[config.mk]
export PLATFORM = asap7
export DESIGN_NAME = version_store_flat
export DESIGN_NICKNAME = d
export VERILOG_FILES = /design/src/rtl/version_store_if.sv /design/src/rtl/version_store.sv /design/src/flat_wrapper.sv
export SDC_FILE = /design/constraint.sdc
export NUM_CORES = 1
export LEC_CHECK = 0
export ABC_AREA = 1
export BUFFER_PORTS_ARGS = -buffer_cell BUFx2_ASAP7_75t_R
export CAP_MARGIN = 20
export CORE_UTILIZATION = 55
export CORNER = BC
export CTS_BUF_LIST = BUFx8_ASAP7_75t_R
export CTS_CLUSTER_SIZE = 25
export DETAILED_ROUTE_END_ITERATION = 16
export GPL_TIMING_DRIVEN = 0
export PLACE_DENSITY = 0.86
export SKIP_LAST_GASP = 1
export SYNTH_ARGS = -nofsm -noshare
export SYNTH_HDL_FRONTEND = slang
export SYNTH_SLANG_ARGS = --single-unit
[constraint.sdc]
# times in ps, capacitances in fF
create_clock -name clk -period 635 [get_ports clk]
set_input_delay 190.5 -clock clk [delete_from_list [all_inputs] [get_ports clk]]
set_output_delay 190.5 -clock clk [all_outputs]
set_load 1 [all_outputs]
[src/rtl/version_store_if.sv]
// Write, read and response handshake bundle for the version store.
// Master drives requests and rspReady; slave returns readies and responses.
interface version_store_if #(
  parameter int DATA_WIDTH    = 32,
  parameter int VERSION_WIDTH = 4
);
  logic                     wrValid;
  logic                     wrReady;
  logic [VERSION_WIDTH-1:0] wrVersion;
  logic [DATA_WIDTH-1:0]    wrData;
  logic                     wrDrop;
  logic                     rdValid;
  logic                     rdReady;
  logic [VERSION_WIDTH-1:0] rdVersion;
  logic                     rspValid;
  logic                     rspReady;
  logic                     rspHit;
  logic [VERSION_WIDTH-1:0] rspVersion;
  logic [DATA_WIDTH-1:0]    rspData;

  modport master (
    output wrValid, wrVersion, wrData,
    output rdValid, rdVersion, rspReady,
    input  wrReady, wrDrop, rdReady,
    input  rspValid, rspHit, rspVersion, rspData
  );

  modport slave (
    input  wrValid, wrVersion, wrData,
    input  rdValid, rdVersion, rspReady,
    output wrReady, wrDrop, rdReady,
    output rspValid, rspHit, rspVersion, rspData
  );
endinterface

[src/rtl/version_store.sv]
// Small versioned store: unique-tag slots, oldest-tag eviction, and
// "newest entry strictly older than bound" lookups with a 1-cycle response.
module version_store #(
  parameter int DATA_WIDTH    = 32,
  parameter int VERSION_WIDTH = 4,
  parameter int VERSION_NUM   = 4
) (
  input  logic                         clk,
  input  logic                         rstN,
  input  logic                         flush,
  version_store_if.slave               bus,
  output logic [$clog2(VERSION_NUM):0] occupancy
);
  localparam int N  = VERSION_NUM;
  localparam int IW = $clog2(VERSION_NUM);
  localparam int OW = IW + 1;

  typedef enum logic {IDLE, RESP} state_t;

  logic [N-1:0]             valid;
  logic [VERSION_WIDTH-1:0] tag  [N];
  logic [DATA_WIDTH-1:0]    data [N];

  logic                     hit_m, free_m, min_f, evict;
  logic [IW-1:0]            hit_i, free_i, min_i, wr_i;
  logic [VERSION_WIDTH-1:0] min_t;
  logic                     wr_fire, wr_go;

  logic                     lk_f;
  logic [IW-1:0]            lk_i;
  logic [VERSION_WIDTH-1:0] lk_t;

  state_t                   state, state_nx;
  logic                     rd_fire;

  assign bus.wrReady = ~flush;
  assign wr_fire     = bus.wrValid & ~flush;

  always_comb begin
    hit_m  = 1'b0;
    hit_i  = '0;
    free_m = 1'b0;
    free_i = '0;
    min_f  = 1'b0;
    min_i  = '0;
    min_t  = '0;
    for (int i = 0; i < N; i++) begin
      if (valid[i] && tag[i] == bus.wrVersion) begin
        hit_m = 1'b1;
        hit_i = IW'(i);
      end
      if (valid[i] && (!min_f || tag[i] < min_t)) begin
        min_f = 1'b1;
        min_i = IW'(i);
        min_t = tag[i];
      end
    end
    // descending scan leaves the lowest free index
    for (int i = N - 1; i >= 0; i--) begin
      if (!valid[i]) begin
        free_m = 1'b1;
        free_i = IW'(i);
      end
    end
  end

  assign evict = min_f & (bus.wrVersion > min_t);

  always_comb begin
    wr_i = '0;
    if (hit_m)       wr_i = hit_i;
    else if (free_m) wr_i = free_i;
    else if (evict)  wr_i = min_i;
  end

  assign wr_go = wr_fire & (hit_m | free_m | evict);

  always_ff @(posedge clk or negedge rstN) begin
    if (!rstN) begin
      valid      <= '0;
      bus.wrDrop <= 1'b0;
    end else begin
      bus.wrDrop <= wr_fire & ~wr_go;
      if (flush)      valid       <= '0;
      else if (wr_go) valid[wr_i] <= 1'b1;
    end
  end

  always_ff @(posedge clk) begin
    if (wr_go) begin
      tag[wr_i]  <= bus.wrVersion;
      data[wr_i] <= bus.wrData;
    end
  end

  always_comb begin
    occupancy = '0;
    for (int i = 0; i < N; i++)
      occupancy = occupancy + OW'(valid[i]);
  end

  always_comb begin
    lk_f = 1'b0;
    lk_i = '0;
    lk_t = '0;
    for (int i = 0; i < N; i++) begin
      if (valid[i] && tag[i] < bus.rdVersion &&
          (!lk_f || tag[i] > lk_t)) begin
        lk_f = 1'b1;
        lk_i = IW'(i);
        lk_t = tag[i];
      end
    end
  end

  always_ff @(posedge clk or negedge rstN) begin
    if (!rstN) state <= IDLE;
    else       state <= state_nx;
  end

  always_comb begin
    state_nx = state;
    unique case (state)
      IDLE: if (bus.rdValid) state_nx = RESP;
      RESP: if (bus.rspReady && !bus.rdValid) state_nx = IDLE;
      default: state_nx = IDLE;
    endcase
  end

  always_comb begin
    bus.rspValid = (state == RESP);
    bus.rdReady  = (state == IDLE) | bus.rspReady;
  end

  assign rd_fire = bus.rdValid & bus.rdReady;

  always_ff @(posedge clk or negedge rstN) begin
    if (!rstN) begin
      bus.rspHit     <= 1'b0;
      bus.rspVersion <= '0;
      bus.rspData    <= '0;
    end else if (rd_fire) begin
      bus.rspHit     <= lk_f;
      bus.rspVersion <= lk_f ? tag[lk_i] : '0;
      bus.rspData    <= lk_f ? data[lk_i] : '0;
    end
  end
endmodule

[src/flat_wrapper.sv]
// flat-port wrapper written by rule: the top's interface ports become plain ports
module version_store_flat 
#(
  parameter int DATA_WIDTH    = 32,
  parameter int VERSION_WIDTH = 4,
  parameter int VERSION_NUM   = 4
)
  (clk, rstN, flush, occupancy, bus_wrValid, bus_wrVersion, bus_wrData, bus_rdValid, bus_rdVersion, bus_rspReady, bus_wrReady, bus_wrDrop, bus_rdReady, bus_rspValid, bus_rspHit, bus_rspVersion, bus_rspData);
  version_store_if #(.DATA_WIDTH(DATA_WIDTH), .VERSION_WIDTH(VERSION_WIDTH)) bus_i ();
  input  logic clk;
  input  logic rstN;
  input  logic flush;
  output logic [$clog2(VERSION_NUM):0] occupancy;
  input wire logic [$bits(bus_i.wrValid)-1:0] bus_wrValid;
  input wire logic [$bits(bus_i.wrVersion)-1:0] bus_wrVersion;
  input wire logic [$bits(bus_i.wrData)-1:0] bus_wrData;
  input wire logic [$bits(bus_i.rdValid)-1:0] bus_rdValid;
  input wire logic [$bits(bus_i.rdVersion)-1:0] bus_rdVersion;
  input wire logic [$bits(bus_i.rspReady)-1:0] bus_rspReady;
  output wire logic [$bits(bus_i.wrReady)-1:0] bus_wrReady;
  output wire logic [$bits(bus_i.wrDrop)-1:0] bus_wrDrop;
  output wire logic [$bits(bus_i.rdReady)-1:0] bus_rdReady;
  output wire logic [$bits(bus_i.rspValid)-1:0] bus_rspValid;
  output wire logic [$bits(bus_i.rspHit)-1:0] bus_rspHit;
  output wire logic [$bits(bus_i.rspVersion)-1:0] bus_rspVersion;
  output wire logic [$bits(bus_i.rspData)-1:0] bus_rspData;
  assign bus_i.wrValid = bus_wrValid;
  assign bus_i.wrVersion = bus_wrVersion;
  assign bus_i.wrData = bus_wrData;
  assign bus_i.rdValid = bus_rdValid;
  assign bus_i.rdVersion = bus_rdVersion;
  assign bus_i.rspReady = bus_rspReady;
  assign bus_wrReady = bus_i.wrReady;
  assign bus_wrDrop = bus_i.wrDrop;
  assign bus_rdReady = bus_i.rdReady;
  assign bus_rspValid = bus_i.rspValid;
  assign bus_rspHit = bus_i.rspHit;
  assign bus_rspVersion = bus_i.rspVersion;
  assign bus_rspData = bus_i.rspData;
  version_store #(.DATA_WIDTH(DATA_WIDTH), .VERSION_WIDTH(VERSION_WIDTH), .VERSION_NUM(VERSION_NUM)) u_core (.clk(clk), .rstN(rstN), .flush(flush), .bus(bus_i), .occupancy(occupancy));
endmodule
[asap7_excerpts/config.mk]
# From asap7/config.mk (excerpt)
# The design's config.mk overrides what is set with ?=.
export DONT_USE_CELLS          = *x1p*_ASAP7* *xp*_ASAP7*
export DONT_USE_CELLS          += SDF* ICG*
export PLACE_DENSITY ?= 0.60
export MIN_ROUTING_LAYER       ?= M2
export MIN_CLK_ROUTING_LAYER   ?= M4
export MAX_ROUTING_LAYER       ?= M7
[asap7_excerpts/tech.lef]
# From asap7/lef/asap7_tech_1x_201209.lef (excerpt)
LAYER M1
  TYPE ROUTING ;
  DIRECTION VERTICAL ;
  PITCH 0.036 ;
  WIDTH 0.018 ;
END M1
LAYER M2
  TYPE ROUTING ;
  DIRECTION HORIZONTAL ;
  WIDTH 0.018 ;
  PITCH 0.045 0.036 ;
END M2
LAYER M3
  TYPE ROUTING ;
  DIRECTION VERTICAL ;
  PITCH 0.036 ;
  WIDTH 0.018 ;
END M3
LAYER M4
  TYPE ROUTING ;
  DIRECTION HORIZONTAL ;
  PITCH 0.048 ;
  WIDTH 0.024 ;
END M4
LAYER M5
  TYPE ROUTING ;
  DIRECTION VERTICAL ;
  PITCH 0.048 ;
  WIDTH 0.024 ;
END M5
LAYER M6
  TYPE ROUTING ;
  DIRECTION HORIZONTAL ;
  PITCH 0.064 ;
  WIDTH 0.032 ;
END M6
LAYER M7
  TYPE ROUTING ;
  DIRECTION VERTICAL ;
  PITCH 0.064 ;
  WIDTH 0.032 ;
  TYPE ROUTING ;
  DIRECTION VERTICAL ;
END M7
# From asap7/lef/asap7sc7p5t_28_R_1x_220121a.lef (excerpt)
SITE asap7sc7p5t
  CLASS CORE ;
  SIZE 0.054 BY 0.270 ;
END asap7sc7p5t
[asap7_excerpts/setRC.tcl]
# From asap7/setRC.tcl (excerpt)
# kohm/um and fF/um, for estimates until the routed wires are extracted.
set_layer_rc -layer M2 -resistance 4.62311E-02 -capacitance 1.84542E-01
set_layer_rc -layer M3 -resistance 3.63251E-02 -capacitance 1.53955E-01
set_layer_rc -layer M4 -resistance 2.03083E-02 -capacitance 1.89434E-01
set_layer_rc -layer M5 -resistance 1.93005E-02 -capacitance 1.71593E-01
set_layer_rc -layer M6 -resistance 1.18619E-02 -capacitance 1.76146E-01
set_layer_rc -layer M7 -resistance 1.25311E-02 -capacitance 1.47030E-01
set_wire_rc -signal -resistance 3.23151E-02 -capacitance 1.73323E-01
set_wire_rc -clock -resistance 5.13971E-02 -capacitance 1.44549E-01
[asap7_excerpts/cells.lib]
/* Excerpt of the cell library that the flow read, with its values unchanged. It holds, for a
   selection of cell families, the type with the most instances after synthesis of run 1. Some cells
   of the worst setup path after synthesis of run 1 are included. Some of that path's arcs have
   their delay table, in full. Of an arc's conditions, only those that set its delay on the path are
   kept. All files have the units and conditions of the first. Everything else is left out. */
/* asap7/lib/NLDM/asap7sc7p5t_INVBUF_RVT_FF_nldm_220122.lib.gz */
library (asap7sc7p5t_INVBUF_RVT_FF_nldm_211120) {
  delay_model : table_lookup;
  capacitive_load_unit (1,ff);
  leakage_power_unit : "1pW";
  time_unit : "1ps";
  voltage_unit : "1V";
  nom_temperature : 0;
  nom_voltage : 0.77;
  operating_conditions (PVT_0P77V_0C) {
    process : 1;
    temperature : 0;
    voltage : 0.77;
  }
  lu_table_template (delay_template_7x7_x1) {
    variable_1 : input_net_transition;
    variable_2 : total_output_net_capacitance;
  }
  cell (INVx1_ASAP7_75t_R) {
    area : 0.04374;
    leakage_power () {
      value : 32.6162;
    }
    pin (Y) {
      direction : output;
      function : "!A";
      timing () {
        related_pin : "A";
        timing_sense : negative_unate;
        timing_type : combinational;
        cell_rise (delay_template_7x7_x1) {
          index_1 ("5, 10, 20, 40, 80, 160, 320");
          index_2 ("0.72, 1.44, 2.88, 5.76, 11.52, 23.04, 46.08");
          values ( \
            "5.14806, 7.10554, 10.9386, 18.4988, 33.611, 63.8098, 124.057", \
            "6.61307, 8.77241, 12.5882, 20.1878, 35.2695, 65.3812, 125.717", \
            "8.68634, 11.5546, 16.0743, 23.6779, 38.7117, 68.7532, 129.057", \
            "11.5826, 15.3862, 21.4407, 30.6086, 45.8807, 76.0423, 136.01", \
            "15.5679, 20.7902, 28.861, 41.2033, 59.6935, 89.9615, 149.886", \
            "21.3729, 28.3053, 39.0587, 55.8996, 80.5968, 117.616, 178.899", \
            "30.1036, 39.2435, 53.6985, 75.924, 109.691, 159.007, 233.942" \
          );
        }
      }
    }
    pin (A) {
      direction : input;
      capacitance : 0.683716;
      rise_capacitance : 0.683678;
      fall_capacitance : 0.683716;
    }
  }
}
/* asap7/lib/NLDM/asap7sc7p5t_SIMPLE_RVT_FF_nldm_211120.lib.gz */
library (asap7sc7p5t_SIMPLE_RVT_FF_nldm_250407) {
  lu_table_template (delay_template_7x7) {
    variable_1 : input_net_transition;
    variable_2 : total_output_net_capacitance;
  }
  cell (MAJx2_ASAP7_75t_R) {
    area : 0.13122;
    pin (Y) {
      direction : output;
      function : "(A * B) + (A * C) + (B * C)";
      timing () {
        related_pin : "A";
        timing_sense : positive_unate;
        timing_type : combinational;
        when : "(B * !C)";
        cell_fall (delay_template_7x7) {
          index_1 ("5, 10, 20, 40, 80, 160, 320");
          index_2 ("1.44, 2.88, 5.76, 11.52, 23.04, 46.08, 92.16");
          values ( \
            "18.768, 21.3224, 25.5238, 32.8546, 46.5503, 73.4063, 126.915", \
            "20.2179, 22.7598, 26.9633, 34.3086, 48.008, 74.8704, 128.399", \
            "23.2714, 25.7979, 30.0057, 37.354, 51.0568, 77.9251, 131.457", \
            "28.4215, 31.0341, 35.2946, 42.7146, 56.4508, 83.3088, 136.863", \
            "35.6157, 38.3269, 42.6991, 50.2154, 64.1117, 91.0343, 144.561", \
            "45.7707, 48.8351, 53.471, 61.0137, 74.8611, 101.799, 155.484", \
            "60.4572, 63.8265, 68.9357, 76.9184, 90.926, 117.731, 171.3" \
          );
        }
      }
    }
    pin (A) {
      direction : input;
      capacitance : 0.660089;
      rise_capacitance : 0.660089;
      fall_capacitance : 0.659783;
    }
    pin (B) {
      direction : input;
      capacitance : 1.2507;
      rise_capacitance : 1.23965;
      fall_capacitance : 1.2507;
    }
    pin (C) {
      direction : input;
      capacitance : 1.07706;
      rise_capacitance : 1.07451;
      fall_capacitance : 1.07706;
    }
  }
  cell (NAND2x1_ASAP7_75t_R) {
    area : 0.08748;
    cell_leakage_power : 73.0228;
    leakage_power () {
      value : 73.0228;
    }
    pin (Y) {
      direction : output;
      function : "(!A) + (!B)";
    }
    pin (A) {
      direction : input;
      capacitance : 1.07898;
      rise_capacitance : 1.07898;
      fall_capacitance : 1.04531;
    }
    pin (B) {
      direction : input;
      capacitance : 1.08055;
      rise_capacitance : 1.07894;
      fall_capacitance : 1.08055;
    }
  }
  cell (NOR2x1_ASAP7_75t_R) {
    area : 0.08748;
    cell_leakage_power : 45.8729;
    leakage_power () {
      value : 45.8729;
    }
    pin (Y) {
      direction : output;
      function : "(!A * !B)";
      timing () {
        related_pin : "A";
        timing_sense : negative_unate;
        timing_type : combinational;
        cell_fall (delay_template_7x7) {
          index_1 ("5, 10, 20, 40, 80, 160, 320");
          index_2 ("0.72, 1.44, 2.88, 5.76, 11.52, 23.04, 46.08");
          values ( \
            "6.96654, 8.75091, 12.1944, 18.948, 32.341, 59.0431, 112.399", \
            "8.47459, 10.2766, 13.7406, 20.5226, 33.9263, 60.629, 113.963", \
            "10.7685, 13.0528, 16.8839, 23.7075, 37.1277, 63.8568, 117.242", \
            "13.8616, 16.8677, 21.8466, 29.9675, 43.6113, 70.3589, 123.718", \
            "18.0619, 21.9238, 28.4973, 39.1519, 55.9191, 83.3349, 136.721", \
            "23.8376, 28.8276, 37.3514, 51.4132, 73.4674, 107.691, 162.808", \
            "31.9482, 38.4618, 49.5851, 67.7862, 96.8577, 141.957, 211.3" \
          );
        }
      }
    }
    pin (A) {
      direction : input;
      capacitance : 1.08944;
      rise_capacitance : 1.05275;
      fall_capacitance : 1.08944;
    }
    pin (B) {
      direction : input;
      capacitance : 1.10419;
      rise_capacitance : 1.10419;
      fall_capacitance : 1.10223;
    }
  }
}
The excerpt's cells in the synthesized netlist of run 1
- cells by type (cell ; number ; area (sq um)):
    NAND2x1 ; 286 ; 25.019
    INVx1 ; 245 ; 10.716
    NOR2x1 ; 195 ; 17.059
    MAJx2 ; 6 ; 0.787
    other types (36) ; 970 ; 154.679
    all cells ; 1702 ; 208.261

Worst setup path after synthesis of run 1, arc by arc
No wires, ideal clock.
- kind: input-to-reg
- input arrival: 190.5 ps
- arc by arc (cell ; pins ; edge in and out ; input transition (ps) ; output load (fF) ; arc delay (ps) ; output arrival (ps)):
    BUFx2 ; A -> Y ; rise -> rise ; 0.0 ; 5.55 ; 17.4 ; 207.9
    OA22x2 ; B2 -> Y ; rise -> rise ; 19.3 ; 0.63 ; 17.6 ; 225.5
    AO21x1 ; A2 -> Y ; rise -> rise ; 7.1 ; 2.52 ; 18.3 ; 243.8
    AND3x1 ; A -> Y ; rise -> rise ; 17.9 ; 1.79 ; 23.0 ; 266.8
    NOR2x1 ; B -> Y ; rise -> fall ; 15.5 ; 0.66 ; 7.8 ; 274.7
    MAJx2 ; A -> Y ; fall -> fall ; 13.6 ; 0.68 ; 20.0 ; 294.6
    INVx1 ; A -> Y ; fall -> rise ; 6.9 ; 1.08 ; 6.7 ; 301.4
    OAI21x1 ; A2 -> Y ; rise -> fall ; 8.7 ; 1.69 ; 8.9 ; 310.3
    NAND2x1 ; B -> Y ; fall -> rise ; 12.5 ; 3.42 ; 16.2 ; 326.4
    BUFx2 ; A -> Y ; rise -> rise ; 25.5 ; 8.91 ; 28.8 ; 355.2
    NOR2x1 ; B -> Y ; rise -> fall ; 29.5 ; 1.32 ; 12.4 ; 367.6
    AO21x1 ; B -> Y ; fall -> fall ; 16.9 ; 1.86 ; 20.8 ; 388.5
    [... 3 more ...] ; n/a ; n/a ; n/a ; n/a ; n/a ; n/a
    NAND2x1 ; B -> Y ; rise -> fall ; 43.0 ; 2.17 ; 15.1 ; 459.9
    AOI21x1 ; A2 -> Y ; fall -> rise ; 20.2 ; 3.45 ; 18.3 ; 478.2
    NOR2x1 ; A -> Y ; rise -> fall ; 35.2 ; 1.10 ; 14.6 ; 492.8
    NOR2x1 ; B -> Y ; fall -> rise ; 15.9 ; 1.38 ; 10.7 ; 503.5
    OAI21x1 ; B -> Y ; rise -> fall ; 13.8 ; 1.66 ; 10.8 ; 514.2
    BUFx2 ; A -> Y ; fall -> fall ; 13.5 ; 9.91 ; 27.1 ; 541.4
    AOI21x1 ; A2 -> Y ; fall -> rise ; 27.3 ; 8.20 ; 32.1 ; 573.4
    BUFx2 ; A -> Y ; rise -> rise ; 54.0 ; 10.79 ; 35.9 ; 609.3
    NAND2x1 ; B -> Y ; rise -> fall ; 35.5 ; 1.10 ; 10.3 ; 619.6
    NOR2x1 ; B -> Y ; fall -> rise ; 13.7 ; 1.08 ; 9.2 ; 628.8
    OAI21x1 ; A2 -> Y ; rise -> fall ; 11.8 ; 1.08 ; 8.1 ; 636.9
    NAND2x1 ; B -> Y ; fall -> rise ; 14.3 ; 0.62 ; 8.5 ; 645.3
- data arrival time: 645.3 ps
- required time: 620.0 ps
- setup slack: -25.3 ps

==> results of run 1 <==
[power by group through the flow]
stage	combinational (mW)	sequential, mW	clock (mW)
floorplan	0.655	0.657	0
global placement	0.727	0.661	0
detailed placement	0.738	0.663	0
CTS	0.741	0.649	0.303
global route	0.774	0.653	0.315
finish	0.741	0.648	0.303
[area by class of cell]
cell class,instances,share of cell area
Multi-Input combinational cell,1109,0.5542
Sequential cell,187,0.2616
Buffer,157,0.07184
Inverter,248,0.04900
Tap cell,142,0.01858
Timing Repair Buffer,55,0.01812
Clock buffer,17,0.01335
Tie cell,43,0.008440
Clock inverter,15,0.004907
[placed cells by master, fill, tap and decap left out, drive strengths merged, types with 2 or more instances in the layout]
| master | count |
|---|---|
| AND2 | 14 |
| AND3 | 8 |
| AO21 | 12 |
| AO22 | 4 |
| AOI21 | 183 |
| AOI22 | 33 |
| BUF | 229 |
| DFFASRHQN | 43 |
| DFFHQN | 144 |
| INV | 263 |
| MAJ | 6 |
| NAND2 | 287 |
| NAND3 | 76 |
| NOR2 | 211 |
| NOR3 | 75 |
| OA21 | 8 |
| OAI21 | 159 |
| OAI22 | 2 |
| OR2 | 3 |
| OR5 | 2 |
| TIEHI | 43 |
| XNOR2 | 7 |
| XOR2 | 12 |
[sequential cells by signal (all words and copies together), names as in the netlist]
name	flops
u_core.bus.wrDrop	1
u_core.bus.rspVersion	4
u_core.bus.rspData	32
u_core.bus.rspValid	1
u_core.valid	4
u_core.bus.rspHit	1
u_core.data	128
u_core.tag	16
[per-stage QoR]
step	cell area [µm²]	setup WS [ps]
floorplan	210.6	2.003
global placement	218.6	-38.07
detailed placement	218.6	-40.90
CTS	222.6	8.028
global route	222.9	-3.347
finish	222.9	4.916
[routing by layer]
metal / GRT usage / share of wire / vias to the layer above
M1: - / - / 5522
M2: 0.2654 / 0.35 / 7732
M3: 0.2519 / 0.52 / 820
M4: 0.02305 / 0.11 / 86
M5: 0.02241 / 0.022 / 0
M6: 0 / 0 / 0
M7: 0 / 0 / -
[path summary, 6_finish.rpt]
check | to | start
setup / recovery | u_core.bus.rspData[12]$_DFFE_PN0P_ | bus_rdVersion[2]
hold reg to reg | u_core.data[2][20]$_DFFE_PP_ | u_core.data[2][20]$_DFFE_PP_
min in group asynchronous | u_core.bus.rspData[28]$_DFFE_PN0P_ | rstN
max in group asynchronous | u_core.bus.rspData[12]$_DFFE_PN0P_ | rstN
setup reg to reg | u_core.data[1][21]$_DFFE_PP_ | u_core.valid[0]$_DFFE_PN0P_
hold / removal | u_core.data[2][20]$_DFFE_PP_ | u_core.data[2][20]$_DFFE_PP_
[worst max-delay path, stage by stage]
cell	delay (ps)
BUFx2	19
OA22x2	19
AO21x1	20
AND3x1	24
NOR2x1	8
MAJx2	21
INVx1	7
OAI21x1	11
NAND2x2	17
BUFx6f	20
NOR2x1	11
AO21x1	23
AO21x1	21
NAND3x1	12
AOI21x1	18
BUFx2	34
OAI21x1	15
NOR2x1	10
NOR2x1	13
OAI21x1	13
NAND2x1	17
BUFx2	32
BUFx2	35
AOI21x1	12
NOR2x1	11
OAI21x1	8
NAND2x1	9
[timing repair]
item | 4_1_cts | 5_1_grt
setup buffers | 0 | 2
gates resized for setup | 0 | 3
endpoints found under the setup margin | 0 | 32
[logic make-up after synthesis]
group / synth area share
xor+xnor: 0.01463
flops: 0.2799
buf+inv: 0.1274
fa+ha+maj: 0.004761
compound gates: 0.2295
simple gates: 0.3436
other cells: 0.0002100
==> impl_results.md, run 1 <==
* Fin Setup TNS at 0 ps
* Final Hold Vio Count at 0
* Asr flop ratio synth at 0.2299
* IO Count at 90
* Register area share after synthesis at 0.2799
* Clock buffer depth at 2
* RD Place Congestion at between 0.5 and 0.6
* Max Cap Violations at 0
* PD cells at around 7600 mW/mm²
* Register Area at roughly 60 µm²
* Largest net degree at the start of global routing at 44
* Post-Layout Cell Count at 1973
* Core area at between 300 and 400 µm²
* Reg clk slew, reported paths at roughly 15 ps
* CP Max Fanout at 10
* Fin. max-slew vios at 0
* Floorplan row count at 71
* Drt via density at around 7.2
* Top-count cell post-synth: NAND2x1
* Detail Route Antenna Nets at 0
* Sw Share at 0.4042
* Top FF cell, synth: DFFHQNx1
* DRT M2 WL at 1549 µm
* Share of cells above drive strength 1 at 0.1715
* M4 Wirelength at roughly 460 µm
* Die Span Y at roughly 21 µm
* First-pass GRT wire length at roughly 6800 µm
* Worst skew pair latency at between 50 and 60 ps
* Commonest cells in the netlist: NAND2x1 (286), INVx1 (245), NOR2x1 (195), AOI21x1 (183), OAI21x1 (159)
* DP HPWL at between 3000 and 4000 µm
* Fill count at 1868
* Placed Cells at 1939
* M3 WL at 2255 µm
* Grt total ovfl at 0
* Post-synth top area cell: DFFHQNx1
* Mean Syn Cell Area at ~0.12 µm²
* Clk root buf: BUFx8
* Nets@finish at 1865
* Area growth, synth to finish at 7.008%
* FF+latch count, synth at about 190
* Share of power burned in the clock network at 0.179
* Min Hold Slack at roughly 45 ps
* Synth top area share at 0.2016
* Setup violations, final at 0
* Ant diodes at 0
* Hold-fix buffer count after cts at 0
* Vias in the first global route at between 10000 and 15000
* Total Wirelength at between 4000 and 5000 µm
* P_int at 1.008 mW
* DRC Markers at 0
* Worst Path Class, Setup: input port to flop
* YS warnings at 1
* Hold path depth at 3
* Total GRT Usage at 0.1166
* Worst slew margin at 0.4745
* H-tree Lvls at 4
* Worst Reg-to-Reg Cells at 28
* CP Capture Type: flop
* Slew at the pin closest to its max-slew limit at roughly 170 ps
* Reg power frac at 0.383
* Cells after synthesis at 1702
* Peak VDD IR at about 0.0026 V
* Util after Layout at 0.5997
* Worst path required time at about 670 ps
* Post-layout min period at between 600 and 700 ps
* Number of CTS-inserted buffers at 17
* Cell area after synthesis at between 200 and 250 µm²
* Initial Utilization at 0.5604
* Die width at between 20 and 25 µm
* Overall Power at 1.692 mW
* Pleak at between 100 and 150 nW
* # clock sinks at around 190
* P_sw at between 0.6 and 0.7 mW
* Logic pwr share at 0.438
* Crit start category: input port
* Maximum clock frequency at roughly 1600 MHz
* Unique masters post-synth at 40
* Status: finished, final reports clean
* HP Class: flop to flop
* Worst Path Arrival at between 600 and 700 ps
* Number of I/O port buffers at 53
* Worst R2R Setup Slack at 35 ps
* Drt pass-1 iters at 4
* Unrepaired setup endpoints after global routing: true
* DIE AREA at 460.5 µm²
* Iteration-0 DRC Markers at slightly above 200
* Area contributors post-synth: DFFHQNx1 (20%), NAND2x1 (12%), AOI21x1 (10%)
* CTS tree: done
* Via count at roughly 14000
* Clock Skews at approximately 6.3 ps
* Multi-input gate area at approximately 120 µm²
* Average wire per standard cell at between 2 and 2.5 µm
* Fin crit share at 0.9923
Note: power is estimated with default switching activity, not from simulation.
==> run 2: changes to the inputs <==
- REMOVE_ABC_BUFFERS: default -> 1
==> run 2 against run 1 <==
The run now ends with negative setup slack unresolved. Largest cell class unchanged. Setup slack got worse by 9.6 ps. Critical path type unchanged. Die area unchanged. Final cell count decreased by 0.41%.
==> impl_results.md, run 2 (synthesis results as in run 1) <==
* Fin crit share at 1.007 (+0.01512)
* Setup crit end: u_core.bus.rspData[21]$_DFFE_PN0P_
* Worst R2R Setup Slack at 8 ps (-27 ps)
* Slew at the pin closest to its max-slew limit at 176.3 ps (+8.154 ps)
* Number of CTS-inserted buffers at 17 (unchanged)
* Worst path required time at 672 ps (+4 ps)
* Top reg by flops: u_core.data
* Worst Path Class, Setup: input port to flop
* Grt total ovfl at 0 (unchanged)
* Die width at 21.46 µm (unchanged)
* Worst Setup SP: bus_rdVersion[2]
* H-tree Lvls at 4 (unchanged)
* Total Wirelength at 4355 µm (-0.23%)
* IO Count at 90 (unchanged)
* Largest net degree at the start of global routing at 48 (+9.1%)
* Max Cap Violations at 0 (unchanged)
* Peak VDD IR at 0.002611 V (-0.32%)
* Share of cells above drive strength 1 at 0.1860 (+0.01447)
* DIE AREA at 460.5 µm² (unchanged)
* Clock buffer depth at 2 (unchanged)
* Worst Reg-to-Reg Cells at 33 (+18%)
* Final Hold Vio Count at 0 (unchanged)
* Place WS at -231.4 ps (-190.5 ps)
* Reg clk slew, reported paths at 15 ps (about the same)
* Nets@finish at 1857 (-0.43%)
* Reg-to-Reg Start: u_core.tag[1][3]$_DFFE_PP_
* DP HPWL at 2993 µm (-11%)
* Worst r2r dst: u_core.tag[3][1]$_DFFE_PP_
* PD cells at 7469 mW/mm² (-1.6%)
* Max reg flops at 128 (unchanged)
* CTS tree: done
* Commonest cells after routing, fill and taps aside: NAND2x1 (277), INVx1 (239), NOR2x1 (194), AOI21x1 (183), OAI21x1 (159)
* Max stage delay on crit path at 32 ps (-3 ps)
* Total GRT Usage at 0.1133 (-0.003295)
* PnR worst setup slack at -4.684 ps (-9.600 ps)
* Multi-input gate area at 125.8 µm² (+1.9%)
* Post-route cell area at 232.3 µm² (+4.2%)
* First-pass GRT wire length at 6710 µm (-0.99%)
* Cell depth of the worst setup path at 29 (+7.4%)
* Slowest CP cell: BUFx8
* RD Place Congestion at 0.5662 (-2.2%)
* Vias in the first global route at 13460 (+2.2%)
* Pleak at 151.7 nW (+12%)
* Failing checks: negative setup slack
* Worst slew margin at 0.4490 (-0.02548)
* Drt pass-1 iters at 4 (unchanged)
* Top flop regs: u_core.data (128), u_core.bus.rspData (32), u_core.tag (16)
* Drt via density at 7.377 (+2.8%)
* Fin. max-slew vios at 0 (unchanged)
* Detail Route Antenna Nets at 0 (unchanged)
* Fill count at 1652 (-12%)
* Number of I/O port buffers at 89 (+68%)
* Setup violations, final at 9 (+9)
* DRC Markers at 0 (unchanged)
* Initial Utilization at 0.5604 (unchanged)
* Family with the most delay on the worst path: compound AO/OA/AOI/OAI gates
* Register Area at 58.31 µm² (about the same)
* Util after Layout at 0.6251 (+0.02538)
* Iteration-0 DRC Markers at 232 (+15%)
* Unrepaired setup endpoints after global routing: true
* # clock sinks at 187 (unchanged)
* Crit start category: input port
* Cell area after placement at 218.6 µm² (about the same)
* CP Max Fanout at 23 (+13)
* Maximum clock frequency at 1563 MHz (-1.5%)
* Clock Skews at 6.262 ps (+0.008270 ps)
* Post-layout min period at 639.7 ps (+9.600 ps)
* Area growth, synth to finish at 11.54%
* Floorplan row count at 71 (unchanged)
* Worst skew pair latency at 53 ps (about the same)
* Core area at 371.6 µm² (unchanged)
* Via count at 14500 (+2.4%)
* Status: finished with violations
* HP Class: flop to flop
* Most common cell after layout, fill and taps aside: NAND2x1
* Die Span Y at 21.46 µm (unchanged)
* Worst Path Arrival at 677 ps (+14 ps)
* CP Capture Type: flop
* Ant diodes at 0 (unchanged)
* Critical path buffer and inverter count at 7 (+1)
* Clk root buf: BUFx8
* Min Hold Slack at 44.67 ps (-0.03010 ps)
* Overall Power at 1.735 mW (+2.5%)
* Average wire per standard cell at 2.216 µm (+0.18%)
==> run 2: cell types whose count changed in the layout (fill, tap and decap cells not counted), sizes merged <==
cell     delta
BUF         -8
CKINVDC     +3
INV         -4
NAND2       +1
==> run 2: per-stage QoR <==
| stage | TNS, ps | std cells |
|---|---|---|
| 3_5_place_dp | -27145 | 1869 |
| 2_1_floorplan | -271755 | 1587 |
| 5_1_grt | -335.1 | 1965 |
| 3_3_place_gp | -368199 | 1818 |
| 4_1_cts | 0 | 1935 |
| 6_report | -27.13 | 1965 |
==> run 2: layer usage <==
metal / vias to the layer above / global-route usage / wire (µm)
M6: 0 / 0 / 0
M5: 0 / 0.02718 / 121
M2: 7976 / 0.2566 / 1459
M4: 94 / 0.02534 / 509
M3: 930 / 0.2396 / 2264
M7: - / 0 / 0
M1: 5495 / - / -
==> run 2: worst min-delay path by stage <==
stage / slack [ps] / start / to / cells past startpoint
floorplan: 43 / u_core.data[2][0]$_DFFE_PP_ / u_core.data[2][0]$_DFFE_PP_ / 3
global placement: 44 / u_core.data[2][29]$_DFFE_PP_ / u_core.data[2][29]$_DFFE_PP_ / 3
detailed placement: 44 / u_core.data[2][14]$_DFFE_PP_ / u_core.data[2][14]$_DFFE_PP_ / 3
CTS: 45 / u_core.data[2][24]$_DFFE_PP_ / u_core.data[2][24]$_DFFE_PP_ / 3
global route: 46 / u_core.data[2][14]$_DFFE_PP_ / u_core.data[2][14]$_DFFE_PP_ / 3
finish: 45 / u_core.data[2][24]$_DFFE_PP_ / u_core.data[2][24]$_DFFE_PP_ / 3
==> run 2: power breakdown <==
part / internal [mW] / switching [mW]
Combinational: 0.292 / 0.448
Clock: 0.148 / 0.176
Sequential: 0.602 / 0.0704
Total: 1.04 / 0.694
==> run 2: final cells by class <==
cell class	instances	area share
repair inverters	1	0.0006277
repair buffers	202	0.1108
tie cells	43	0.008097
flip-flops and latches	187	0.2510
clock buffers	19	0.01431
multi-input cells	1110	0.5417
inverters	248	0.04902
well taps	142	0.01783
clock inverters	13	0.006590
==> run 2: worst register-to-register path: cells and delay by family (launching register included) <==
family	cells	stage delay (ps)
XOR/XNOR	1	34
buffers and inverters	10	184
AO/OA/AOI/OAI	13	196
flip-flops	1	64
AND/OR/NAND/NOR	9	138
==> run 2: repair_timing <==
| action | 4_1_cts | 5_1_grt |
|---|---|---|
| pin swaps | 20 | 51 |
| setup endpoints to repair | 182 | 174 |
| setup buffers | 32 | 29 |
| resized for setup | 26 | 27 |
| gates cloned | 3 | 1 |
| hold buffers | 0 | 0 |
==> run 3: changes to the inputs <==
- PLACE_DENSITY: 0.86 -> 0.78
==> run 3 against run 2 <==
Setup slack improved by 8.2 ps. Clock skew fell by 0.85 ps. The flow now finishes without violations. Sequential share of layout area about the same.
==> impl_results.md, run 3 (synthesis results as in run 1) <==
* Initial Utilization at 0.5604 (unchanged)
* Fin Setup TNS at 0 ps (+27.13 ps)
* Post-Layout Cell Count at 1968 (+0.15%)
* Max stage delay on crit path at 28 ps (-4 ps)
* Worst Path Class, Setup: input port to flop
* Worst r2r dst: u_core.data[0][22]$_DFFE_PP_
* DP HPWL at 3008 µm (+0.50%)
* Fin. max-slew vios at 0 (unchanged)
* Clock buffer depth at 2 (unchanged)
* First-pass GRT wire length at 6898 µm (+2.8%)
* Logic pwr share at 0.427 (about the same)
* CP Capture Type: flop
* Hold path depth at 3 (unchanged)
* Share of power burned in the clock network at 0.190 (+0.004)
* Average wire per standard cell at 2.259 µm (+1.9%)
* Slowest CP cell: BUFx12
* Cell depth of the worst setup path at 30 (+3.4%)
* Worst R2R Setup Slack at 5 ps (-3 ps)
* Grt total ovfl at 0 (unchanged)
* Ant diodes at 0 (unchanged)
* Pleak at 154.1 nW (+1.6%)
* DRT M2 WL at 1528 µm (+4.7%)
* Maximum clock frequency at 1584 MHz (+1.3%)
* Most common cell after layout, fill and taps aside: NAND2x1
* HP Class: flop to flop
* RD Place Congestion at 0.5544 (-2.1%)
* Worst Path Arrival at 677 ps (about the same)
* Crit-path most repeated cell: NAND2x1
* DRC Markers at 0 (unchanged)
* # clock sinks at 187 (unchanged)
* P_sw at 0.7044 mW (+1.5%)
* H-tree Lvls at 4 (unchanged)
* Place WS at -191.5 ps (+39.92 ps)
* Commonest cells after routing, fill and taps aside: NAND2x1 (277), INVx1 (240), NOR2x1 (195), AOI21x1 (183), OAI21x1 (159)
* Reg-to-Reg Start: u_core.valid[0]$_DFFE_PN0P_
* Max reg flops at 128 (unchanged)
* CTS tree: done
* Top flop regs: u_core.data (128), u_core.bus.rspData (32), u_core.tag (16)
* Worst skew pair latency at 54 ps (about the same)
* WHS Endpoint: u_core.data[2][21]$_DFFE_PP_
* Slew at the pin closest to its max-slew limit at 168.4 ps (-7.955 ps)
* Die width at 21.46 µm (unchanged)
* DIE AREA at 460.5 µm² (unchanged)
* Worst slew margin at 0.4738 (+0.02486)
* Die Span Y at 21.46 µm (unchanged)
* Total Wirelength at 4445 µm (+2.1%)
* Placed Cells at 1868 (-0.054%)
* Core area at 371.6 µm² (unchanged)
* Area growth, synth to finish at 11.62% (about the same)
* Total GRT Usage at 0.1169 (+0.003673)
* Reg power frac at 0.383 (-0.004)
* Critical path buffer and inverter count at 8 (+1)
* Share of cells above drive strength 1 at 0.1829 (-0.003044)
* Clock Skews at 5.410 ps (-0.8521 ps)
* Family with the most delay on the worst path: compound AO/OA/AOI/OAI gates
* Crit start category: input port
* Sw Share at 0.4034 (+0.003496)
* Min-Delay Startpoint: u_core.data[2][21]$_DFFE_PP_
* Iteration-0 DRC Markers at 212 (-8.6%)
* IO Count at 90 (unchanged)
* Clk root buf: BUFx8
* Nets@finish at 1860 (+0.16%)
* Reg clk slew, reported paths at 14 ps (about the same)
* Worst Reg-to-Reg Cells at 37 (+12%)
* Post-layout min period at 631.5 ps (-8.185 ps)
* Peak VDD IR at 0.002537 V (-2.8%)
* Top reg by flops: u_core.data
* Via count at 14410 (-0.59%)
* Floorplan row count at 71 (unchanged)
* Setup violations, final at 0 (-9)
* Worst path required time at 680 ps (+8 ps)
* Vias in the first global route at 13400 (-0.42%)
* Largest net degree at the start of global routing at 44 (-8.3%)
* PnR worst setup slack at 3.501 ps (+8.185 ps)
* Number of I/O port buffers at 89 (unchanged)
* PD cells at 7512 mW/mm² (+0.58%)
* Fin crit share at 0.9945 (-0.01289)
* M3 WL at 2312 µm (+2.1%)
* Drt via density at 7.322 (-0.74%)
* P_int at 1.042 mW (about the same)
* Final Hold Vio Count at 0 (unchanged)
* Detail Route Antenna Nets at 0 (unchanged)
* Hold-fix buffer count after cts at 0 (unchanged)
* Min Hold Slack at 44.65 ps (-0.02310 ps)
* CP Max Fanout at 12 (-48%)
* Status: finished, final reports clean
* M4 Wirelength at 492 µm (-3.3%)
* Drt pass-1 iters at 4 (unchanged)
* Max Cap Violations at 0 (unchanged)
* Number of CTS-inserted buffers at 17 (unchanged)
-- run 3: layout make-up --
| cell class | count | area [µm²] |
|---|---|---|
| clock buffer | 18 | 3.149 |
| clock inverter | 14 | 2.216 |
| fill | 1732 | 139.2 |
| inverter | 248 | 11.15 |
| multi-input combinational | 1110 | 124.6 |
| sequential | 187 | 58.33 |
| tap | 142 | 4.141 |
| tie | 43 | 1.881 |
| timing repair buffer | 205 | 26.86 |
| timing repair inverter | 1 | 0.1166 |
-- run 3: worst register-to-register path, delay by kind of cell, from the launching register on --
family	cells	stage delay (ps)
buf+inv	12	232
simple gates	13	185
compound gates	12	170
flops	1	43
-- run 3: routing by layer --
metal | GRT usage | up-vias | part of all wire
M7 | 0 | - | 0
M6 | 0 | 0 | 0
M2 | 0.2652 | 7965 | 0.34
M5 | 0.02674 | 0 | 0.025
M1 | - | 5511 | -
M4 | 0.02585 | 90 | 0.11
M3 | 0.2484 | 844 | 0.52
-- run 3: power by group through the flow --
stage | combinational (mW) | sequential (mW) | clock, mW
finish | 0.746 | 0.669 | 0.331
global route | 0.778 | 0.674 | 0.346
CTS | 0.732 | 0.669 | 0.333
detailed placement | 0.708 | 0.687 | 0
global placement | 0.707 | 0.685 | 0
floorplan | 0.614 | 0.678 | 0
-- run 3: worst max-delay path by stage --
stage                                      from                                  to  slack [ps]
finish                         bus_rdVersion[2]  u_core.bus.rspData[11]$_DFFE_PN0P_           4
global route        u_core.valid[0]$_DFFE_PN0P_        u_core.data[0][24]$_DFFE_PP_          -6
CTS                 u_core.valid[0]$_DFFE_PN0P_        u_core.data[0][18]$_DFFE_PP_           1
detailed placement  u_core.valid[0]$_DFFE_PN0P_          u_core.tag[3][1]$_DFFE_PP_        -192
global placement    u_core.valid[0]$_DFFE_PN0P_        u_core.data[0][16]$_DFFE_PP_       -2421
floorplan           u_core.valid[0]$_DFFE_PN0P_         u_core.data[0][0]$_DFFE_PP_       -1787
-- run 3: what timing repair did --
action | in CTS | in global routing
setup buffers | 34 | 28
setup endpoints to repair | 183 | 155
cloned | 5 | 3
gates resized for setup | 33 | 12
pin swaps | 20 | 20
-- run 3: stage by stage --
step	util	power [mW]	area [µm²]
4_1_cts	0.6176	1.735	229.5
5_1_grt	0.6255	1.798	232.5
6_report	0.6255	1.746	232.5
3_5_place_dp	0.5892	1.396	219.0
2_1_floorplan	-	1.293	194.5
3_3_place_gp	0.5519	1.393	205.1
